**config.mk**
```make
export PLATFORM = ihp-sg13g2
export DESIGN_NAME = pkt_read_engine
export DESIGN_NICKNAME = d
export VERILOG_FILES = /design/src/rtl/switch_pkg.sv /design/src/rtl/rd_data_fifo.sv /design/src/rtl/pkt_read_engine.sv
export SDC_FILE = /design/constraint.sdc
export NUM_CORES = 1
export LEC_CHECK = 0
export BUFFER_PORTS_ARGS = -buffer_cell sg13g2_buf_2
export CORE_MARGIN = 25
export CORE_UTILIZATION = 58
export CTS_CLUSTER_SIZE = 4
export DETAILED_ROUTE_END_ITERATION = 8
export PLACE_DENSITY = 0.82
export SLEW_MARGIN = 20
export SYNTH_ARGS = -nofsm -noshare
export SYNTH_HDL_FRONTEND = slang
export SYNTH_SLANG_ARGS = --single-unit
export TNS_END_PERCENT = 5
```
**constraint.sdc**
```tcl
create_clock -name clk -period 1.2 [get_ports clk]
set_input_delay 0.06 -clock clk [delete_from_list [all_inputs] [get_ports clk]]
set_output_delay 0.06 -clock clk [all_outputs]
set_load 0.03 [all_outputs]
```
**src/rtl/switch_pkg.sv**
```systemverilog
// rtl/switch_pkg.sv - shared widths, read-engine FSM states and descriptor type
package switch_pkg;

    localparam int DATA_WIDTH = 64;
    localparam int ADDR_WIDTH = 17;
    localparam int LEN_WIDTH  = 8;
    localparam int PRI_WIDTH  = 3;
    localparam int BUF_DEPTH  = 4;

    typedef enum logic [1:0] {
        IDLE  = 2'd0,
        FETCH = 2'd1,
        DRAIN = 2'd2
    } rd_state_e;

    typedef struct packed {
        logic [ADDR_WIDTH-1:0] addr;
        logic [LEN_WIDTH-1:0]  len;
        logic [PRI_WIDTH-1:0]  pri;
    } desc_t;

endpackage

```
**src/rtl/rd_data_fifo.sv**
```systemverilog
// rtl/rd_data_fifo.sv - synchronous read-data FIFO between SRAM return and output beats
// Purpose: holds SRAM words until the output side accepts them; no bypass path.
// Ports:
//   clk_i, rst_ni  clock, asynchronous active-low reset
//   push_i         write push_data_i this cycle
//   pop_i          drop head this cycle (ignored when empty)
//   head_o         oldest stored word
//   count_o        current occupancy, 0..DEPTH
//   empty_o/full_o occupancy flags
module rd_data_fifo #(
    parameter int DATA_WIDTH = 64,
    parameter int DEPTH      = 4
) (
    input  logic                     clk_i,
    input  logic                     rst_ni,
    input  logic                     push_i,
    input  logic [DATA_WIDTH-1:0]    push_data_i,
    input  logic                     pop_i,
    output logic [DATA_WIDTH-1:0]    head_o,
    output logic [$clog2(DEPTH):0]   count_o,
    output logic                     empty_o,
    output logic                     full_o
);

    localparam int PTR_W = $clog2(DEPTH);
    localparam logic [PTR_W:0] FULL_C = DEPTH[PTR_W:0];

    logic [DATA_WIDTH-1:0] mem_q [DEPTH];
    logic [PTR_W-1:0]      wr_ptr_q, wr_ptr_d;
    logic [PTR_W-1:0]      rd_ptr_q, rd_ptr_d;
    logic [PTR_W:0]        count_q, count_d;
    logic                  do_push, do_pop;

    assign empty_o = (count_q == '0);
    assign full_o  = (count_q == FULL_C);
    assign count_o = count_q;
    assign head_o  = mem_q[rd_ptr_q];

    // A push on a full FIFO is only taken when the head leaves in the same cycle.
    assign do_pop  = pop_i && !empty_o;
    assign do_push = push_i && (!full_o || do_pop);

    always_comb begin
        wr_ptr_d = wr_ptr_q;
        rd_ptr_d = rd_ptr_q;
        count_d  = count_q;
        if (do_push) begin
            wr_ptr_d = wr_ptr_q + 1'b1;
        end
        if (do_pop) begin
            rd_ptr_d = rd_ptr_q + 1'b1;
        end
        case ({do_push, do_pop})
            2'b10:   count_d = count_q + 1'b1;
            2'b01:   count_d = count_q - 1'b1;
            default: count_d = count_q;
        endcase
    end

    always_ff @(posedge clk_i or negedge rst_ni) begin
        if (!rst_ni) begin
            wr_ptr_q <= '0;
            rd_ptr_q <= '0;
            count_q  <= '0;
        end else begin
            wr_ptr_q <= wr_ptr_d;
            rd_ptr_q <= rd_ptr_d;
            count_q  <= count_d;
        end
    end

    // Storage needs no reset: it is only observed through count_q.
    always_ff @(posedge clk_i) begin
        if (do_push) begin
            mem_q[wr_ptr_q] <= push_data_i;
        end
    end

endmodule

```
**src/rtl/pkt_read_engine.sv**
```systemverilog
// rtl/pkt_read_engine.sv - per-port packet read engine: descriptor in, SRAM fetch, output beats
// Purpose: accepts one descriptor, reads the packet word by word over the shared SRAM
// read port and streams it out with sop/eop framing under output backpressure.
// Ports:
//   clk, rst                          clock, asynchronous active-low reset
//   desc_vld/desc_rdy, desc_addr/len/pri  descriptor handshake from cache_manager
//   busy                              packet in progress
//   sram_req/sram_addr/sram_gnt/sram_dout  SRAM read port (data one cycle after grant)
//   rd_ready/rd_vld/rd_sop/rd_eop/rd_data/rd_pri  output beat interface
//   err_len                           one-cycle pulse when a zero-length descriptor is dropped
module pkt_read_engine #(
    parameter int DATA_WIDTH = switch_pkg::DATA_WIDTH,
    parameter int ADDR_WIDTH = switch_pkg::ADDR_WIDTH,
    parameter int LEN_WIDTH  = switch_pkg::LEN_WIDTH,
    parameter int PRI_WIDTH  = switch_pkg::PRI_WIDTH,
    parameter int BUF_DEPTH  = switch_pkg::BUF_DEPTH
) (
    input  logic                  clk,
    input  logic                  rst,
    input  logic                  desc_vld,
    input  logic [ADDR_WIDTH-1:0] desc_addr,
    input  logic [LEN_WIDTH-1:0]  desc_len,
    input  logic [PRI_WIDTH-1:0]  desc_pri,
    output logic                  desc_rdy,
    output logic                  busy,
    output logic                  sram_req,
    output logic [ADDR_WIDTH-1:0] sram_addr,
    input  logic                  sram_gnt,
    input  logic [DATA_WIDTH-1:0] sram_dout,
    input  logic                  rd_ready,
    output logic                  rd_vld,
    output logic                  rd_sop,
    output logic                  rd_eop,
    output logic [DATA_WIDTH-1:0] rd_data,
    output logic [PRI_WIDTH-1:0]  rd_pri,
    output logic                  err_len
);

    import switch_pkg::*;

    localparam int CNT_W = $clog2(BUF_DEPTH) + 1;
    localparam logic [CNT_W:0] DEPTH_C = BUF_DEPTH[CNT_W:0];

    rd_state_e             state_q, state_d;
    logic [ADDR_WIDTH-1:0] addr_q, addr_d;
    logic [LEN_WIDTH-1:0]  len_q, len_d;
    logic [PRI_WIDTH-1:0]  pri_q, pri_d;
    logic [LEN_WIDTH-1:0]  issue_cnt_q, issue_cnt_d;
    logic [LEN_WIDTH-1:0]  emit_cnt_q, emit_cnt_d;
    logic                  inflight_q, inflight_d;
    logic                  err_len_q, err_len_d;
    logic                  out_en_q;

    logic [CNT_W-1:0]      buf_count;
    logic [DATA_WIDTH-1:0] buf_head;
    logic                  buf_empty, buf_full, buf_pop;
    logic [CNT_W:0]        committed;
    logic                  req, gnt, accept;

    // Words already buffered plus the one still on its way back from SRAM;
    // requesting only below BUF_DEPTH means the FIFO can never overflow.
    assign committed = {1'b0, buf_count} + {{CNT_W{1'b0}}, inflight_q};
    assign req       = (state_q == FETCH) && (issue_cnt_q != '0) && !buf_full
                       && (committed < DEPTH_C);
    assign gnt       = req && sram_gnt;
    assign accept    = desc_vld && desc_rdy;
    assign buf_pop   = rd_vld && rd_ready;

    rd_data_fifo #(
        .DATA_WIDTH (DATA_WIDTH),
        .DEPTH      (BUF_DEPTH)
    ) u_fifo (
        .clk_i       (clk),
        .rst_ni      (rst),
        .push_i      (inflight_q),
        .push_data_i (sram_dout),
        .pop_i       (buf_pop),
        .head_o      (buf_head),
        .count_o     (buf_count),
        .empty_o     (buf_empty),
        .full_o      (buf_full)
    );

    always_comb begin
        state_d     = state_q;
        addr_d      = addr_q;
        len_d       = len_q;
        pri_d       = pri_q;
        issue_cnt_d = issue_cnt_q;
        emit_cnt_d  = emit_cnt_q;
        inflight_d  = gnt;
        err_len_d   = 1'b0;

        if (buf_pop) begin
            emit_cnt_d = emit_cnt_q - 1'b1;
        end

        case (state_q)
            IDLE: begin
                if (accept) begin
                    if (desc_len == '0) begin
                        err_len_d = 1'b1;
                    end else begin
                        addr_d      = desc_addr;
                        len_d       = desc_len;
                        pri_d       = desc_pri;
                        issue_cnt_d = desc_len;
                        emit_cnt_d  = desc_len;
                        state_d     = FETCH;
                    end
                end
            end
            FETCH: begin
                if (gnt) begin
                    addr_d      = addr_q + 1'b1;
                    issue_cnt_d = issue_cnt_q - 1'b1;
                    if (issue_cnt_q == LEN_WIDTH'(1)) begin
                        state_d = DRAIN;
                    end
                end
            end
            DRAIN: begin
                // Leave on the eop transfer itself so desc_rdy rises the next cycle.
                if ((emit_cnt_q == '0) || (buf_pop && (emit_cnt_q == LEN_WIDTH'(1)))) begin
                    state_d = IDLE;
                end
            end
            default: state_d = IDLE;
        endcase
    end

    always_ff @(posedge clk or negedge rst) begin
        if (!rst) begin
            state_q     <= IDLE;
            addr_q      <= '0;
            len_q       <= '0;
            pri_q       <= '0;
            issue_cnt_q <= '0;
            emit_cnt_q  <= '0;
            inflight_q  <= 1'b0;
            err_len_q   <= 1'b0;
            out_en_q    <= 1'b0;
        end else begin
            state_q     <= state_d;
            addr_q      <= addr_d;
            len_q       <= len_d;
            pri_q       <= pri_d;
            issue_cnt_q <= issue_cnt_d;
            emit_cnt_q  <= emit_cnt_d;
            inflight_q  <= inflight_d;
            err_len_q   <= err_len_d;
            out_en_q    <= 1'b1;
        end
    end

    // out_en_q keeps desc_rdy low while reset is held even though state_q is IDLE.
    assign desc_rdy  = out_en_q && (state_q == IDLE);
    assign busy      = (state_q != IDLE);
    assign sram_req  = req;
    assign sram_addr = addr_q;
    assign rd_vld    = !buf_empty;
    assign rd_data   = buf_empty ? '0 : buf_head;
    assign rd_sop    = rd_vld && (emit_cnt_q == len_q);
    assign rd_eop    = rd_vld && (emit_cnt_q == LEN_WIDTH'(1));
    assign rd_pri    = pri_q;
    assign err_len   = err_len_q;

endmodule

```
==> metrics.csv, run 1 <==
stage,metric,value,unit
run_status,status,"complete, but fails checks",
run_status,failed_checks,"max-fanout violations, negative setup slack",
layout,final_nets,1911,
route,wl_per_cell,34.6,um
floorplan,die_area,0.0706,sq mm
route,wirelength,62700,um
route,drt_iter0_markers,765,
sta,tns,-24570,ps
clocking,clockBufferDepth,3,
route,via_per_inst,6.13,
sta,drv_fanout,1,
floorplan,core_region_area,0.0455,sq mm
logic_synthesis,avgSynthCellArea,25.2,sq um
pwr,ir_drop,0.0257,V
worst_setup_path,worst_path_largest_cell_delay,270,ps
logic_synthesis,synthCells,1071,
sta,finalHoldViolations,0,
global_routing,grt.total_usage,11.1,%
placement,place_ws,-99.2,ps
logic_synthesis,yosys.area_share.simple,7.34,%
worst_setup_path,ff2ff_setup_slack,-150,ps
placement,dp_hpwl,38600,um
route,route.detailed.drc,0,
pwr,powerDensity,1550,mW/mm^2
logic_synthesis,synth_top_cells_by_area,"dfrbpq_1 (57%), mux2_1 (17%), mux4_1 (9.0%)",
worst_setup_path,crit_type,reg2out,
worst_hold_path,hold_start,desc_vld,
clocking,root_buffer,buf_8,
worst_hold_path,hold-path-endpoint,err_len,
logic_synthesis,ys.flop_type,dfrbpq_1,
sta,fmax,729,MHz
layout,layout-drive-gt1-share,24.5,%
worst_setup_path,worstPathArrival,1310,ps
logic_synthesis,syn_area,0.0270,sq mm
floorplan,rows,56,
floorplan,die_y,266,um
sta,worst_slew_pin_slew,223,ps
logic_synthesis,synth_compound_gate_area_share,3.28,%
route,ant_nets,0,
worst_hold_path,worstHoldPathCells,4,
sta,rsz0062_at_grt,yes,
layout,fin_util,84.8,%
floorplan,taps,0,
global_routing,grt_max_degree,17,
logic_synthesis,synthDistinctLibCells,37,
sta,period_needed,1370,ps
logic_synthesis,synth_common_cells,"dfrbpq_1 (312), mux2_1 (260), and2_1 (74), mux4_1 (64), o21ai_1 (41)",
sta,fin_crit_sh,114,%
worst_setup_path,critPathMaxFanout,6,
floorplan,initial_utilization,59.3,%
clocking,clk_pin_slew,20,ps
worst_setup_path,reg2reg_depth,9,
run,cap_violations,0,
logic_synthesis,synth_comb_area_leader,multiplexers,
clocking,clk_latency,400,ps
pwr,power.leakage,893,nW
sta,skew,8.74,ps
pwr,power,0.0599,W
logic_synthesis,synth-seq-cells,312,
route,vias,11100,
sta,drv_slew,0,
placement,port_buffers,187,
logic_synthesis,synth_most_common_cell,dfrbpq_1,
worst_setup_path,cp_slowest_cell,mux4_1,
floorplan,ioPinCount,188,
sta,slew_headroom,91.1,%
layout,diodes,0,
worst_setup_path,r2r-end,u_fifo.mem_q[2][11],
logic_synthesis,synth_seq_area_share,56.6,%
worst_hold_path,hold_path_class,in2reg,
global_routing,antenna_found_initial,0,
sta,setup_viol,324,
route,first_pass_iters,4,
clocking,cts_buffers,95,
global_routing,grt_overflow,0,
sta,fin_ws,-173,ps
floorplan,die_w,266,um
clocking,cts_sinks,312,
global_routing,grt_pass1_wl,89900,um
logic_synthesis,synthXorXnorAreaFrac,0.968,%
worst_setup_path,r2r_start,u_fifo.count_o[0],
logic_synthesis,synthMuxAreaShare,26.5,%
layout,syn_to_final_growth,43.0,%
clocking,cts_tree,done,
global_routing,grt_pass1_vias,11600,
worst_setup_path,setup.worst_path.start_class,flip-flop,
logic_synthesis,netlist.area_leader.share,56.6,%
worst_setup_path,end_kind,output port,
logic_synthesis,ys_warn_count,1,
placement,place.gp.congestion,0.516,
logic_synthesis,synth_largest_area_cell,dfrbpq_1,
worst_setup_path,worstPathRequired,1140,ps
clocking,cts_max_level,4,
worst_setup_path,cp_cell_sequence,buf_8 -> buf_2 -> mux4_1 -> and2_1 -> buf_4,
[logic make-up after synthesis]
| group | after synthesis |
|---|---|
| muxes | 324 |
| and+or+nand+nor | 212 |
| xor gates and xnor gates | 18 |
| AOI/OAI and AO/OA | 88 |
| other | 1 |
| buffers and inverters | 116 |
| DFF | 312 |
[critical path: cells and delay by family (launching register included)]
kind                   cells  cell delay, ps
muxes                      1             270
DFF                        1             210
and+or+nand+nor            1             100
buffers and inverters      3             340
[worst max path at each step]
stage | start | end | slack (ps)
floorplan | sram_addr[0] | sram_addr[14] | 7
global placement | issue_cnt_q[4] | issue_cnt_q[6] | -30
detailed placement | desc_len[2] | issue_cnt_q[6] | -100
CTS | u_fifo.count_o[0] | rd_sop | -160
global route | u_fifo.count_o[0] | rd_data[42] | -250
finish | u_fifo.rd_ptr_q[0] | rd_data[28] | -170
[where the power goes]
part / switching (W) / total [W] / internal, W
clock: 0.00430 / 0.0159 / 0.0116
sequential: 0.00229 / 0.0235 / 0.0212
combinational: 0.00888 / 0.0204 / 0.0116
total: 0.0155 / 0.0599 / 0.0444
[metal layers]
metal   part of all wire (%)  routed length, um  global-route usage [%]
Metal2                    58              36300                    29.8
Metal3                    38              23800                    15.7
Metal4                   4.2               2600                   0.425
Metal5                 0.016                 10                       0
[flip-flops by register name, summed over array words and instances (netlist names), 3 cells and up]
name	count
emit_cnt_q	8
issue_cnt_q	8
len_q	8
rd_pri	3
sram_addr	17
u_fifo.count_o	3
u_fifo.mem_q	256
[metrics by stage]
step / cells / hold slack, ps / instance area, sq um
2_1_floorplan: 1327 / 156 / 28900
3_3_place_gp: 1596 / 252 / 31000
3_5_place_dp: 1596 / 257 / 31000
4_1_cts: 1800 / 87.4 / 37900
5_1_grt: 1814 / 136 / 38600
6_report: 1814 / 133 / 38600
[layout by cell type (no fill, tap or decap), types with 7 or more instances in the layout]
cell type,instances
dfrbpq_1,306
mux2_1,260
tiehi,257
buf_2,164
buf_16,109
dlygate4sd3_1,96
buf_1,79
buf_4,72
mux4_1,64
and2_1,63
buf_8,51
o21ai_1,41
inv_1,32
nor2_1,24
nand2_1,21
a22oi_1,20
xnor2_1,15
nand3_1,15
a21oi_1,15
nor4_2,12
and2_2,11
nor2b_1,10
nor3_1,9
nand4_1,8
nand2b_1,7
[layout make-up]
type                    count  area, sq um
clock buffers              97         4380
repair buffers            474         6440
inverters                  32          174
tie cells                 257         1870
fillers                  1232         6910
flip-flops and latches    312        15300
multi-input cells         642        10500
[timing repair]
action | in CTS | in global routing
pin swaps | 12 | 33
endpoints found under the hold margin | 302 | 0
hold buffers | 96 | 0
endpoints found under the setup margin | 190 | 358
setup buffers | 11 | 18
gates resized for setup | 133 | 97
Power figures use the tool's default switching activity.
==> run 2, diff against run 1 <==
--- a/config.mk
+++ b/config.mk
@@ -10,7 +10,7 @@
 export CORE_UTILIZATION = 58
 export CTS_CLUSTER_SIZE = 4
 export DETAILED_ROUTE_END_ITERATION = 8
-export PLACE_DENSITY = 0.82
+export PLACE_DENSITY = 0.84
 export SLEW_MARGIN = 20
 export SYNTH_ARGS = -nofsm -noshare
 export SYNTH_HDL_FRONTEND = slang
==> constraint.sdc (replaced) <==
create_clock -name clk -period 1.2 [get_ports clk]
set_input_delay 0.18 -clock clk [delete_from_list [all_inputs] [get_ports clk]]
set_output_delay 0.18 -clock clk [all_outputs]
set_load 0.03 [all_outputs]
==> run 2 against run 1 <==
Net effect:
- largest power group unchanged
- register-to-register slack improved by 50 ps
- wire length increased by 2.6%
- the flow still finishes with violations (max-fanout violations, negative setup slack)
- global-route usage grew 0.65 points
- first-iteration DRC count is 2.7% higher
- largest cell class unchanged
- sequential share of layout area increased by 0.22 points
- worst hold slack worse by 92 ps
- final cell count is 0.72% lower
- fmax shrank 7.2%
- highest routed layer unchanged
- non-clock buffer count decreased by 13
==> metrics.csv, run 2 (synthesis results as in run 1) <==
stage,metric,value,unit
sta,skew,8.19,ps
floorplan,taps,0,
floorplan,ioPinCount,188,
clocking,clk_pin_slew,20,ps
sta,period_needed,1480,ps
clocking,cts_sinks,312,
route,wirelength,64300,um
clocking,cts_tree,done,
sta,slew_headroom,90.8,%
worst_setup_path,worst-path-buf-inv,3,
route,route.detailed.drc,0,
global_routing,grt_max_degree,17,
layout,diodes,0,
worst_setup_path,cpMostUsedCell,buf_8,
worst_setup_path,crit_type,reg2out,
worst_setup_path,worstPathArrival,1300,ps
global_routing,grt_overflow,0,
route,drt_iter0_markers,786,
route,ant_nets,0,
floorplan,initial_utilization,59.3,%
sta,fin_ws,-279,ps
global_routing,grt_pass1_wl,94400,um
sta,worst_slew_pin_slew,230,ps
run_status,status,"complete, but fails checks",
sta,fmax,676,MHz
worst_setup_path,worst_path_largest_cell_delay,270,ps
worst_setup_path,worstPathRequired,1020,ps
placement,place.gp.congestion,0.515,
worst_hold_path,worstHoldPathCells,2,
worst_hold_path,hold_path_class,in2reg,
clocking,clk_latency,390,ps
layout,final_nets,1898,
route,wl_per_cell,35.7,um
sta,fin_crit_sh,123,%
sta,setup_viol,157,
global_routing,grt_pass1_vias,11800,
sta,tns,-19070,ps
route,vias,11200,
sta,hold_slack,40.3,ps
layout,fill_cells,1257,
worst_setup_path,critPathMaxFanout,6,
sta,rsz0062_at_grt,yes,
layout,final_common_cell,dfrbpq_1,
layout,largest_reg_flops,256,
worst_setup_path,end_kind,output port,
clocking,cts_max_level,4,
global_routing,grt.total_usage,11.7,%
placement,port_buffers,187,
run_status,failed_checks,"max-fanout violations, negative setup slack",
floorplan,die_y,266,um
layout,syn_to_final_growth,42.2,%
sta,drv_fanout,1,
global_routing,antenna_found_initial,0,
run,cap_violations,0,
placement,dp_hpwl,38700,um
worst_setup_path,crit_family,buffers and inverters,
worst_setup_path,cp_slowest_cell,mux4_1,
clocking,cts_buffers,95,
floorplan,rows,56,
pwr,powerDensity,1560,mW/mm^2
layout,layout-drive-gt1-share,24.6,%
pwr,ir_drop,0.0191,V
floorplan,die_area,0.0706,sq mm
floorplan,core_region_area,0.0455,sq mm
sta,finalHoldViolations,0,
pwr,power,0.0598,W
pwr,power.leakage,898,nW
worst_setup_path,setup.worst_path.start_class,flip-flop,
worst_setup_path,crit_cells,5,
floorplan,die_w,266,um
layout,fin_util,84.4,%
worst_setup_path,cp_cell_sequence,buf_8 -> buf_8 -> mux4_1 -> and2_1 -> buf_4,
layout,largest-register,u_fifo.mem_q,
layout,mostFrequentLayoutCells,"dfrbpq_1 (303), mux2_1 (260), tiehi (257)",
route,via_per_inst,6.24,
worst_setup_path,reg2reg_depth,8,
sta,drv_slew,0,
route,first_pass_iters,5,
clocking,clockBufferDepth,3,
clocking,root_buffer,buf_8,
## run 2: changes by cell type in the layout (fill, tap and decap cells not counted), moves of 3 or more
cell,change
dlygate4sd3_1,-15
and2_1,+8
and2_2,-8
buf_4,+7
buf_8,-6
buf_1,-5
buf_16,+3
buf_2,+3
dfrbpq_1,-3
dfrbpq_2,+3
nor4_1,+3
nor4_2,-3
## run 2: power breakdown
group | switching [W] | internal [W] | total [W]
Sequential | 0.00240 | 0.0212 | 0.0236
Clock | 0.00432 | 0.0116 | 0.0160
Combinational | 0.00889 | 0.0113 | 0.0202
Total | 0.0156 | 0.0442 | 0.0598
## run 2: through the flow
stage | setup WS, ps | instance area (sq um) | cells
2_1_floorplan | -40.0 | 28900 | 1327
3_3_place_gp | -102 | 31600 | 1607
3_5_place_dp | -143 | 31600 | 1607
4_1_cts | -293 | 37900 | 1789
5_1_grt | -371 | 38400 | 1801
6_report | -279 | 38400 | 1801
## run 2: layout make-up
| class | count | area, sq um | area share [%] |
|---|---|---|---|
| Timing Repair Buffer | 461 | 6290 | 16.4 |
| Sequential cell | 312 | 15300 | 39.8 |
| Tie cell | 257 | 1870 | 4.86 |
| Multi-Input combinational cell | 642 | 10400 | 27.1 |
| Inverter | 32 | 174 | 0.453 |
| Clock buffer | 97 | 4380 | 11.4 |
## run 2: per-layer routing
| metal | vias to the layer above | global-route usage [%] | wire length, um |
|---|---|---|---|
| Metal1 | 5402 | - | - |
| Metal2 | 5420 | 32.7 | 37700 |
| Metal3 | 412 | 15.6 | 23700 |
| Metal4 | 8 | 0.653 | 2890 |
| Metal5 | - | 0.0345 | 72 |
## run 2: path summary, 6_finish.rpt
path,from,endpoint,slack (ps)
min in group asynchronous,rst,sram_addr[6],410
max,u_fifo.rd_ptr_q[0],rd_data[16],-280
max reg2reg,u_fifo.count_o[2],u_fifo.mem_q[0][13],-100
min reg2reg,len_q[1],len_q[1],310
max in group asynchronous,rst,issue_cnt_q[3],420
min,sram_dout[43],u_fifo.mem_q[3][43],40
## run 2: worst reg2reg max path: cells and delay by family, from the launching register on
kind | cells | stage delay [ps]
buffers and inverters | 4 | 440
AND/OR/NAND/NOR | 2 | 220
flip-flops | 1 | 190
multiplexers | 1 | 190
AO/OA/AOI/OAI | 1 | 150
## run 2: repair_timing
item                       in CTS  in global routing
gates resized for setup       101                 63
setup buffers                   5                 11
setup endpoints to repair     170                298
pin swaps                      22                 30
hold buffers                   80                  1
hold endpoints to repair      230                  3
==> run 3, diff against run 2 <==
--- a/config.mk
+++ b/config.mk
@@ -6,10 +6,10 @@
 export NUM_CORES = 1
 export LEC_CHECK = 0
 export BUFFER_PORTS_ARGS = -buffer_cell sg13g2_buf_2
-export CORE_MARGIN = 25
 export CORE_UTILIZATION = 58
 export CTS_CLUSTER_SIZE = 4
 export DETAILED_ROUTE_END_ITERATION = 8
+export GPL_TIMING_DRIVEN = 0
 export PLACE_DENSITY = 0.84
 export SLEW_MARGIN = 20
 export SYNTH_ARGS = -nofsm -noshare
==> run 3 against run 2 <==
Net effect:
- the flow still finishes with violations (max-fanout violations, negative setup slack)
- fmax is 9.3% lower
- wire length is 17% higher
- sequential power hardly changed
- register-to-register slack worse by 330 ps
- critical endpoint is now state_q[1]
==> metrics.csv, run 3 (synthesis results as in run 1) <==
stage,metric,value,unit
sta,slew_headroom,86.0,%
worst_setup_path,cp_slowest_cell,or4_1,
global_routing,grt_max_degree,17,
layout,diodes,0,
run,cap_violations,0,
sta,fmax,613,MHz
global_routing,grt_pass1_wl,101000,um
route,wl_per_cell,41.6,um
floorplan,rows,56,
route,first_pass_iters,6,
worst_setup_path,worst_path_largest_cell_delay,240,ps
worst_setup_path,r2r_start,emit_cnt_q[1],
route,metal3_length,27700,um
route,via_per_inst,6.85,
worst_setup_path,cp_cell_sequence,or4_1 -> buf_8 -> nor4_2 -> buf_2 -> buf_2 -> buf_1 -> buf_1 -> buf_1 -> buf_1 -> buf_2 -> buf_1 -> buf_1 -> and2_2 -> o21ai_1,
route,routedLengthmetal2,41900,um
route,route.detailed.drc,0,
worst_hold_path,hold-path-endpoint,u_fifo.mem_q[1][54],
layout,largest-register,u_fifo.mem_q,
layout,mostFrequentLayoutCells,"dfrbpq_1 (304), mux2_1 (260), tiehi (257)",
sta,rsz0062_at_grt,yes,
clocking,root_buffer,buf_8,
sta,drv_slew,0,
clocking,cts_max_level,4,
worst_setup_path,ff2ff_setup_slack,-430,ps
clocking,clockBufferDepth,3,
sta,skew,10.2,ps
floorplan,core_region_area,0.0456,sq mm
worst_setup_path,end_kind,flip-flop,
route,drt_iter0_markers,1449,
pwr,power.leakage,862,nW
run_status,failed_checks,"max-fanout violations, negative setup slack",
floorplan,die_area,0.0629,sq mm
placement,place_ws,-918,ps
layout,syn_to_final_growth,51.1,%
route,wl_metal4,5790,um
layout,fill_cells,965,
worst_setup_path,worstPathArrival,1900,ps
worst_setup_path,cpMostUsedCell,buf_1,
layout,largest_reg_flops,256,
clocking,cts_sinks,312,
sta,finalHoldViolations,0,
clocking,cts_buffers,95,
placement,port_buffers,187,
clocking,clk_latency,400,ps
sta,period_needed,1630,ps
worst_setup_path,reg2reg_depth,14,
route,wirelength,75500,um
floorplan,die_y,251,um
worst_setup_path,setup.worst_path.start_class,flip-flop,
clocking,cts_tree,done,
pwr,powerDensity,1580,mW/mm^2
clocking,clk_pin_slew,20,ps
sta,worst_slew_pin_slew,351,ps
global_routing,grt_pass1_vias,12100,
global_routing,antenna_found_initial,0,
pwr,ir_drop,0.0138,V
sta,fin_crit_sh,136,%
placement,dp_hpwl,39300,um
floorplan,die_w,251,um
layout,final_nets,1912,
sta,drv_fanout,1,
global_routing,grt.total_usage,14.1,%
worst_setup_path,worstPathRequired,1470,ps
route,dr.max_layer_used,Metal5,
worst_hold_path,hold_start,sram_dout[54],
sta,fin_ws,-431,ps
floorplan,ioPinCount,188,
sta,setup_viol,361,
floorplan,taps,0,
layout,layout-drive-gt1-share,27.2,%
worst_setup_path,critPathMaxFanout,5,
global_routing,grt_overflow,0,
placement,place.gp.congestion,0.524,
route,vias,12400,
run_status,status,"complete, but fails checks",
layout,final_common_cell,dfrbpq_1,
worst_setup_path,crit_type,reg2reg,
route,ant_nets,0,
floorplan,initial_utilization,59.2,%
worst_setup_path,r2r-end,state_q[1],
sta,tns,-70680,ps
worst_hold_path,worstHoldPathCells,2,
worst_hold_path,hold_path_class,in2reg,
## run 3: changes by cell type in the layout (fill, tap and decap cells not counted), sizes merged
cell and change:
buf +6, dlygate4sd3 +8
## run 3: cell type report
type	instances	area, sq um	area share [%]
tie	257	1870	4.57
buffer	79	1920	4.71
inverter	32	176	0.431
multi-input combinational	642	10500	25.6
clock buffer	97	4380	10.7
sequential	312	15300	37.5
timing repair buffer	396	6720	16.5
## run 3: through the flow
step / hold WS, ps / utilization, % / area [sq um] / cells / total power [W]
2_1_floorplan: 276 / - / 28900 / 1327 / 0.0352
3_3_place_gp: 284 / 67.0 / 30600 / 1514 / 0.0394
3_5_place_dp: 289 / 68.2 / 31100 / 1591 / 0.0405
4_1_cts: 1.45 / 87.8 / 40000 / 1801 / 0.0611
5_1_grt: 12.5 / 89.5 / 40800 / 1815 / 0.0661
6_report: 38.5 / 89.5 / 40800 / 1815 / 0.0644
## run 3: power breakdown
part           internal (W)  switching (W)
combinational        0.0143         0.0102
clock                0.0116        0.00444
sequential           0.0212        0.00261
## run 3: worst max path at each step
stage,startpoint,endpoint,slack (ps),cells after the start
after detailed placement,inflight_q,u_fifo.mem_q[2][22],-920,10
after global placement,u_fifo.count_o[1],rd_data[44],-430,7
after CTS,u_fifo.count_o[2],rd_data[51],-410,9
after global routing,emit_cnt_q[1],state_q[1],-500,14
final,emit_cnt_q[1],state_q[1],-430,14
after floorplan,u_fifo.rd_ptr_q[0],rd_data[25],-40,5
## run 3: per-layer routing
metal	vias up	track usage, %
Metal5	-	0.0222
Metal4	27	0.971
Metal3	800	19.3
Metal2	6143	38.3
Metal1	5463	-
## run 3: timing repair
action                                  4_1_cts  5_1_grt
resized for setup                           374       80
endpoints found under the hold margin       226        1
hold buffers                                 88        1
endpoints found under the setup margin      373      361
pin swaps                                    31       27
setup buffers                                30       14
## run 3: worst max-delay path, delay by kind of cell (launching register included)
family                 cells  cell delay (ps)
buffers and inverters     10              780
DFF                        1              200
AOI/OAI and AO/OA          1               60
and+or+nand+nor            3              480
